[src/rtl/mul_sequential.sv]
//==============================================================================
// mul_sequential : iterative radix-2 shift-add multiplier, signed or unsigned,
//                  with start/busy/ready handshake.
// Revision 1.0
//==============================================================================
`default_nettype none

module mul_sequential #(
    parameter int WIDTH = 32,
    localparam int CW   = (WIDTH > 1) ? $clog2(WIDTH) : 1
) (
    input  logic               clock,
    input  logic               resetn,
    input  logic [WIDTH-1:0]   a,
    input  logic [WIDTH-1:0]   b,
    input  logic               sign,
    input  logic               start,
    output logic [2*WIDTH-1:0] p,
    output logic               busy,
    output logic               ready,
    output logic [CW-1:0]      count
);

    logic [WIDTH-1:0]   mcand_q;
    logic [WIDTH-1:0]   hi_q;
    logic [WIDTH-1:0]   lo_q;
    logic               neg_q;
    logic               busy_q;
    logic               busy2_q;
    logic [CW-1:0]      count_q;

    logic [WIDTH-1:0]   mcand_d;
    logic [WIDTH-1:0]   mplier_d;
    logic [WIDTH:0]     sum_d;
    logic [2*WIDTH-1:0] prod_d;

    // Magnitudes are unsigned, so the most negative operand maps cleanly onto 2^(W-1).
    assign mcand_d  = (sign & a[WIDTH-1]) ? ('0 - a) : a;
    assign mplier_d = (sign & b[WIDTH-1]) ? ('0 - b) : b;
    assign sum_d    = {1'b0, hi_q} + (lo_q[0] ? {1'b0, mcand_q} : '0);
    assign prod_d   = {hi_q, lo_q};

    always_ff @(posedge clock or negedge resetn) begin
        if (!resetn) begin
            mcand_q <= '0;
            hi_q    <= '0;
            lo_q    <= '0;
            neg_q   <= 1'b0;
            busy_q  <= 1'b0;
            busy2_q <= 1'b0;
            count_q <= '0;
        end else begin
            busy2_q <= busy_q;
            if (!busy_q) begin
                if (start) begin
                    mcand_q <= mcand_d;
                    lo_q    <= mplier_d;
                    hi_q    <= '0;
                    neg_q   <= sign & (a[WIDTH-1] ^ b[WIDTH-1]);
                    count_q <= '0;
                    busy_q  <= 1'b1;
                end
            end else begin
                {hi_q, lo_q} <= {sum_d, lo_q[WIDTH-1:1]};
                if (count_q == CW'(WIDTH - 1)) begin
                    count_q <= '0;
                    busy_q  <= 1'b0;
                end else begin
                    count_q <= count_q + CW'(1);
                end
            end
        end
    end

    assign p     = neg_q ? ('0 - prod_d) : prod_d;
    assign busy  = busy_q;
    assign ready = ~busy_q & busy2_q;
    assign count = count_q;

endmodule

`default_nettype wire
[config.mk]
export PLATFORM = ihp-sg13g2
export DESIGN_NAME = mul_sequential
export DESIGN_NICKNAME = d
export VERILOG_FILES = /design/src/rtl/mul_sequential.sv
export SDC_FILE = /design/constraint.sdc
export NUM_CORES = 1
export LEC_CHECK = 0
export BUFFER_PORTS_ARGS = -buffer_cell sg13g2_buf_4
export CAP_MARGIN = 15
export CORE_MARGIN = 20
export CORE_UTILIZATION = 60
export DETAILED_ROUTE_END_ITERATION = 12
export HOLD_SLACK_MARGIN = 0.06
export PLACE_DENSITY = 0.79
export SETUP_SLACK_MARGIN = 0.05
export SYNTH_ARGS = -nofsm -noshare
export SYNTH_HDL_FRONTEND = slang
export SYNTH_SLANG_ARGS = --single-unit
[constraint.sdc]
create_clock -name clock -period 2.99 [get_ports clock]
set_input_delay 0.299 -clock clock [delete_from_list [all_inputs] [get_ports clock]]
set_output_delay 0.299 -clock clock [all_outputs]
set_load 0.05 [all_outputs]
==> flow_metrics.tcl, run 1 <==
set metrics [dict create \
    min_period_over_period_pct 100 \
    drive_gt1_share_pct 11.1 \
    synth.area.top_cells "dfrbpq_1 30%, xnor2_1 11%, o21ai_1 10%" \
    power-per-cell-area_mw_per_mm2 517 \
    via_per_inst 6.29 \
    maxCapViolations 0 \
    p_leak_nw 606 \
    grt_max_degree 17 \
    vias 9936 \
    hp-class "primary input to register" \
    path_class "register to output port" \
    avgRoutedWirePerCell_um 24.9 \
    syn-num-nets 1444 \
    area_growth_pct 18.4 \
    insertion_delay_ns 0.31 \
    drc 0 \
    hold_buffers 0 \
    wl_metal4_um 1910 \
    synthCells 1376 \
    rsz0062_at_grt "yes" \
    layout_min_cycle_time_ns 2.99 \
    n_antenna_cell 0 \
    seq_area_mm2 0.00511 \
    clockBufferDepth 2 \
    status "complete, but fails checks" \
    pin_count 139 \
    hpwl_um 31300 \
    yosysWarnings 1 \
    setup_viol 0 \
    wl_metal3_um 17100 \
    io_buffers 138 \
    firstDrtPassIters 4 \
    fanout_violations 1 \
    synth_cell_types 30 \
    violations "fanout limit" \
    initial_utilization_pct 61.1 \
    skew_ns 0.00706 \
    seq_area_frac_synth_pct 29.7 \
    fmax_mhz 335 \
    taps 0 \
    numCtsBuffers 17 \
    grt_pass1_wl_um 60500 \
    drv_slew 0 \
    routabilityCongestion 0.572 \
    dieWidth_um 209 \
    rrSetupSlack_ns 0.25 \
    grt_overflow 0 \
    synth_top_area_cell "dfrbpq_1" \
    coreArea_mm2 0.0281 \
    hold_viol_final 0 \
    clkTransAtPathRegs_ns 0.03 \
    synth_commonest_cells "197 x nand2_1, 195 x o21ai_1, 133 x buf_1, 129 x xnor2_1, 104 x dfrbpq_1" \
    fin_ws_ns 0.000593 \
    synthesis.area_mm2 0.0172 \
    cp.arrival_ns 2.69 \
    ys.flop_type "dfrbpq_1" \
    ys_seq_elements 104 \
    start_kind "register" \
    wl_metal2_um 20300 \
    clockRootBuffer "buf_8" \
    worstPathMaxFanout 6 \
    whs_ns 0.188 \
    synth_most_common_cell "nand2_1" \
    required_ns 2.69 \
    nNetsFinal 1635 \
    multi_input_area_mm2 0.0106 \
    grt_pass1_vias 9495 \
    grt_usage_pct 11.6 \
    die_h_um 209 \
    slew_headroom_pct 85.6 \
    cts.sinks 104 \
    syn_area_per_cell_um2 12.5 \
    worst_ir_drop_vdd_v 0.0121 \
    instances_no_fill 1580 \
    p_total_mw 10.5 \
    drt_iter0_drc 879 \
    dp.cells 1525 \
    post-synth-top-area-fraction_pct 29.7 \
    ant_nets 0 \
    endpoint_kind "output port" \
    post-place-ws_ns 0.0664 \
    tightest_slew_ns 0.361 \
    drt_wl_total_um 39400 \
    fillers 1412 \
    grt_antenna_before_repair 0 \
    htreeDepth 4 \
    rows 44 \
    dieArea_mm2 0.0437 \
    cts_tree "built" \
]
## routing by layer
metal	share of wire, %	track usage [%]
Metal2	52	29.4
Metal3	43	18.1
Metal5	0.13	0
Metal4	4.9	0.262
## what timing repair did
action,CTS,global route
setup buffers,5,19
resized for setup,3,18
setup endpoints to repair,9,13
pin swaps,7,9
## where the power goes
part | total (mW) | internal [mW] | switching [mW]
sequential | 3.47 | 2.88 | 0.592
combinational | 5.78 | 2.25 | 3.53
clock | 1.27 | 0.836 | 0.429
## worst max-delay path: stages (launching register included)
cell and delay [ns]:
dfrbpq_1 0.23, nor4_2 0.24, nand4_1 0.20, or3_1 0.19
nor3_1 0.10, nand4_1 0.14, buf_2 0.13, nor4_2 0.13
nand3_1 0.14, or3_1 0.18, or4_1 0.21, or2_1 0.13
o21ai_1 0.11, xnor2_1 0.14, buf_8 0.12
## flip-flops by register name, indices dropped and copies added, names as in the netlist
| signal | flops |
|---|---|
| hi_q | 32 |
| lo_q | 32 |
| mcand_q | 32 |
| count | 5 |
| busy | 1 |
| busy2_q | 1 |
| neg_q | 1 |
## path summary, 6_finish.rpt
path / from / to / depth (start not counted)
min reg2reg: lo_q[15] / lo_q[14] / 2
min: a[31] / mcand_q[31] / 3
min in group asynchronous: resetn / count[4] / 1
max: hi_q[4] / p[63] / 14
max reg2reg: lo_q[0] / hi_q[29] / 15
max in group asynchronous: resetn / hi_q[4] / 4
## layout by cell type, fill, tap and decap left out, types with 25 or more instances in the layout
| cell type | count |
|---|---|
| nand2_1 | 195 |
| a22oi_1 | 43 |
| and2_1 | 29 |
| buf_1 | 174 |
| inv_1 | 86 |
| dfrbpq_1 | 96 |
| or2_1 | 37 |
| nor4_1 | 25 |
| o21ai_1 | 195 |
| xnor2_1 | 129 |
| nor2_1 | 93 |
| nand3_1 | 39 |
| xor2_1 | 48 |
| buf_4 | 131 |
| a21oi_1 | 79 |
## area by class of cell
cell class | count | area share [%]
multi-input cells | 1058 | 52.4
flip-flops and latches | 104 | 25.1
repair buffers | 308 | 16.3
clock buffers | 24 | 3.94
inverters | 78 | 2.09
clock inverters | 8 | 0.214
## kinds of logic after synthesis
logic type / share of synthesized area [%]
AO/OA/AOI/OAI: 19.9
XOR/XNOR: 15.0
flip-flops: 29.7
multiplexers: 0.634
AND/OR/NAND/NOR: 26.3
buffers and inverters: 8.50
## per-stage QoR
stage | instance area, um^2 | setup TNS [ns] | util (%)
3_3_place_gp | 19200 | 0 | 68.3
5_1_grt | 20300 | -0.486 | 72.3
4_1_cts | 20100 | 0 | 71.6
2_1_floorplan | 17200 | 0 | -
6_report | 20300 | 0 | 72.3
3_5_place_dp | 19200 | 0 | 68.3
Note: power is estimated with default switching activity, not from simulation.
==> inputs of run 2 (changes only) <==
- clock period: 2.99 -> 3.4 ns (I/O delays scaled with it)
==> run 2 against run 1 <==
  * The run still ends with fanout limit unresolved
  * Sequential cell count unchanged
  * Clock power decreased by 14%
  * Critical path depth unchanged
  * Final cell count decreased by 2.5%
  * Sequential power decreased by 12%
  * Routed wire length decreased by 2.9%
  * Core utilization decreased by 1.3 points
  * First-iteration DRC count decreased by 15%
  * Critical path type unchanged
==> flow_metrics.tcl, run 2 (synthesized netlist as in run 1, its figures left out) <==
set metrics [dict create \
    grt_overflow 0 \
    grt_pass1_wl_um 59300 \
    path_class "register to output port" \
    worst_ir_drop_vdd_v 0.0139 \
    wl_metal3_um 16700 \
    area_growth_pct 16.3 \
    initial_utilization_pct 61.1 \
    instances_no_fill 1541 \
    layout_min_cycle_time_ns 3.18 \
    worstPathMaxFanout 4 \
    pin_count 139 \
    final_cell_mix "197 x nand2_1, 195 x o21ai_1, 138 x buf_4" \
    n_antenna_cell 0 \
    insertion_delay_ns 0.31 \
    violations "fanout limit" \
    place_area_mm2 0.0190 \
    nNetsFinal 1603 \
    skew_ns 0.00975 \
    drv_slew 0 \
    grt_antenna_before_repair 0 \
    fin_ws_ns 0.219 \
    cts_tree "built" \
    tightest_slew_ns 0.511 \
    hpwl_um 30500 \
    start_kind "register" \
    firstDrtPassIters 5 \
    vias 9650 \
    die_h_um 209 \
    fanout_violations 1 \
    routabilityCongestion 0.576 \
    grt_usage_pct 11.4 \
    grt_pass1_vias 9123 \
    drive_gt1_share_pct 10.9 \
    dieArea_mm2 0.0437 \
    drc 0 \
    p_total_mw 9.06 \
    drt_wl_total_um 38200 \
    hold_viol_final 0 \
    dp.cells 1503 \
    biggestRegsByFlops "hi_q x32, lo_q x32, mcand_q x32" \
    taps 0 \
    grt_max_degree 17 \
    power-per-cell-area_mw_per_mm2 454 \
    hp-class "primary input to register" \
    clockBufferDepth 2 \
    fmax_mhz 314 \
    min_period_over_period_pct 93.6 \
    status "complete, but fails checks" \
    endpoint_kind "output port" \
    seq_area_mm2 0.00510 \
    wl_metal2_um 19900 \
    layout_commonest_cell "nand2_1" \
    multi_input_area_mm2 0.0106 \
    final_util_pct 71.0 \
    clkTransAtPathRegs_ns 0.03 \
    fin_area_mm2 0.0200 \
    dieWidth_um 209 \
    coreArea_mm2 0.0281 \
    finalSetupTns_ns 0 \
    htreeDepth 4 \
    cts.sinks 104 \
    slew_headroom_pct 79.6 \
    p_leak_nw 623 \
    io_buffers 138 \
    post-place-ws_ns 0.261 \
    avgRoutedWirePerCell_um 24.8 \
    required_ns 3.06 \
    cp.arrival_ns 2.84 \
    whs_ns 0.218 \
    fillers 1434 \
    numCtsBuffers 17 \
    rows 44 \
    maxCapViolations 0 \
    wl_metal4_um 1520 \
    ant_nets 0 \
    setup_viol 0 \
    drt_iter0_drc 744 \
    via_per_inst 6.26 \
    clockRootBuffer "buf_8" \
]
-- run 2: cell types whose count changed in the layout (fill, tap and decap cells not counted) --
cell / change
buf_1: -40
buf_4: +7
buf_8: -6
dfrbpq_1: +5
dfrbpq_2: -5
nand2_1: +2
nand2_2: -2
nor3_1: +2
nor3_2: -2
-- run 2: what timing repair did --
action | 4_1_cts | 5_1_grt
setup buffers | 5 | 8
hold buffers | 0 | 0
pin swaps | 5 | 8
endpoints found under the setup margin | 2 | 11
resized for setup | 0 | 6
-- run 2: area by class of cell --
cell class	count	share of cell area (%)
multi-input combinational	1058	53.2
sequential	104	25.5
timing repair buffer	276	15.2
clock buffer	17	3.75
inverter	78	2.13
clock inverter	8	0.218
-- run 2: report_power, final --
| group | switching [mW] | total, mW | internal, mW |
|---|---|---|---|
| Sequential | 0.543 | 3.07 | 2.53 |
| Clock | 0.378 | 1.09 | 0.712 |
| Combinational | 3.01 | 4.91 | 1.89 |
-- run 2: worst max-delay path, stage by stage (launching register included) --
cell	delay, ns
dfrbpq_1	0.21
or4_1	0.27
nor4_2	0.17
nand4_1	0.21
nor4_2	0.21
nand4_1	0.13
buf_2	0.13
nor4_2	0.13
nand3_1	0.14
or3_1	0.21
or4_1	0.22
or2_1	0.13
o21ai_1	0.11
xnor2_1	0.15
buf_8	0.12
-- run 2: final timing paths --
kind                             start     endpoint  slack, ns  cells after the start
setup / recovery               lo_q[3]        p[63]       0.22                     14
hold / removal                   a[31]  mcand_q[31]       0.22                      3
setup reg to reg               hi_q[2]     hi_q[28]       0.37                     13
hold reg to reg            mcand_q[30]  mcand_q[30]       0.30                      2
max in group asynchronous       resetn     lo_q[26]       2.32                      4
min in group asynchronous       resetn     hi_q[30]       0.26                      1
-- run 2: layer usage --
metal,track usage (%),up-vias,part of all wire [%]
Metal5,0,-,0.12
Metal3,17.6,281,44
Metal1,-,5027,-
Metal4,0.151,6,4.0
Metal2,29.1,4336,52
==> inputs of run 3 (changes only) <==
- PLACE_DENSITY: 0.79 -> 0.83
- clock period: 3.4 -> 3.42 ns (I/O delays scaled with it)
==> run 3 against run 2 <==
  * The flow still finishes with violations (fanout limit)
  * Register-to-register slack improved by 0.05 ns
  * Final cell count barely moved
  * Setup slack got worse by 0.12 ns
==> flow_metrics.tcl, run 3 (synthesized netlist as in run 1, its figures left out) <==
set metrics [dict create \
    status "complete, but fails checks" \
    violations "fanout limit" \
    min_period_over_period_pct 97.1 \
    grt_pass1_vias 9529 \
    vias 9784 \
    grt_usage_pct 11.5 \
    worst_ir_drop_vdd_v 0.00966 \
    grt_overflow 0 \
    drc 0 \
    hold_buffers 0 \
    finalSetupTns_ns 0 \
    io_buffers 138 \
    final_cell_mix "196 x nand2_1, 195 x o21ai_1, 138 x buf_1" \
    clockRootBuffer "buf_8" \
    p_leak_nw 623 \
    coreArea_mm2 0.0281 \
    drv_slew 0 \
    clockBufferDepth 2 \
    cts_tree "built" \
    dieWidth_um 209 \
    drive_gt1_share_pct 10.8 \
    grt_pass1_wl_um 60300 \
    power-per-cell-area_mw_per_mm2 452 \
    layout_min_cycle_time_ns 3.32 \
    drt_iter0_drc 773 \
    slew_headroom_pct 85.0 \
    place_area_mm2 0.0190 \
    maxCapViolations 0 \
    endpoint_kind "output port" \
    numCtsBuffers 17 \
    final_util_pct 71.1 \
    die_h_um 209 \
    htreeDepth 4 \
    path_class "register to output port" \
    via_per_inst 6.35 \
    taps 0 \
    initial_utilization_pct 61.1 \
    clkTransAtPathRegs_ns 0.03 \
    required_ns 3.08 \
    avgRoutedWirePerCell_um 24.8 \
    p_total_mw 9.03 \
    ant_nets 0 \
    firstDrtPassIters 4 \
    hold_viol_final 0 \
    skew_ns 0.00727 \
    start_kind "register" \
    routabilityCongestion 0.569 \
    fmax_mhz 301 \
    insertion_delay_ns 0.30 \
    rows 44 \
    hp-class "primary input to register" \
    dieArea_mm2 0.0437 \
    setup_viol 0 \
    area_growth_pct 16.4 \
    hpwl_um 30400 \
    pin_count 139 \
    cp.arrival_ns 2.98 \
    layout_commonest_cell "nand2_1" \
    fanout_violations 1 \
    grt_antenna_before_repair 0 \
    cts.sinks 104 \
    nNetsFinal 1604 \
    n_antenna_cell 0 \
    rsz0062_at_grt "yes" \
    tightest_slew_ns 0.375 \
    worstPathMaxFanout 4 \
    grt_max_degree 17 \
    biggestRegsByFlops "hi_q x32, lo_q x32, mcand_q x32" \
    drt_wl_total_um 38200 \
    fin_area_mm2 0.0200 \
]
==> run 3: cell count changes in the layout (fill, tap and decap cells not counted), sizes merged <==
cell  delta
buf      +1
==> run 3: path summary, 6_finish.rpt <==
path / startpoint / endpoint / slack, ns / cells past startpoint
setup / recovery: lo_q[3] / p[63] / 0.1 / 14
hold / removal: a[31] / mcand_q[31] / 0.23 / 3
setup reg to reg: hi_q[2] / hi_q[28] / 0.42 / 13
hold reg to reg: busy / busy2_q / 0.29 / 0
max in group asynchronous: resetn / lo_q[5] / 2.21 / 5
min in group asynchronous: resetn / hi_q[30] / 0.26 / 1
==> run 3: power by group <==
group	total [mW]	switching (mW)	internal [mW]
Sequential	3.02	0.514	2.51
Combinational	4.93	3.04	1.90
Clock	1.08	0.371	0.708
Total	9.03	3.92	5.11
==> run 3: area by class of cell <==
type | instances | area (um^2)
repair buffers | 277 | 3030
flip-flops and latches | 104 | 5100
clock inverters | 8 | 43.5
clock buffers | 17 | 749
inverters | 78 | 425
multi-input cells | 1058 | 10600
fillers | 1432 | 8120
==> run 3: worst max-delay path: stages, from the launching register on <==
cell,delay [ns]
dfrbpq_2,0.19
or4_1,0.28
nor4_2,0.23
nand4_1,0.22
nor4_2,0.22
nand4_1,0.13
buf_2,0.12
nor4_2,0.19
nand3_1,0.15
or3_1,0.21
or4_1,0.24
or2_1,0.13
o21ai_1,0.11
xnor2_1,0.14
buf_8,0.12
==> run 3: layer usage <==
layer / up-vias / share of wire, % / wire [um] / global-route usage (%)
Metal5: - / 0.10 / 39 / 0
Metal4: 6 / 4.5 / 1710 / 0.343
Metal3: 292 / 45 / 17100 / 18.2
Metal2: 4476 / 51 / 19300 / 28.4
Metal1: 5010 / - / - / -
==> run 3: repair_timing <==
item                                    CTS  global route
setup buffers                             4            10
hold endpoints to repair                  0             0
gates resized for setup                   0             8
endpoints found under the setup margin    2             6
cloned                                    0             0
pin swaps                                 5            11
==> run 3: metrics by stage <==
stage | std cells | setup slack, ns | hold slack (ns)
5_1_grt | 1542 | -0.121 | 0.216
2_1_floorplan | 1376 | 0.395 | 0.273
3_3_place_gp | 1503 | 0.284 | 0.276
3_5_place_dp | 1503 | 0.226 | 0.292
6_report | 1542 | 0.0981 | 0.229
4_1_cts | 1532 | 0.0773 | 0.218
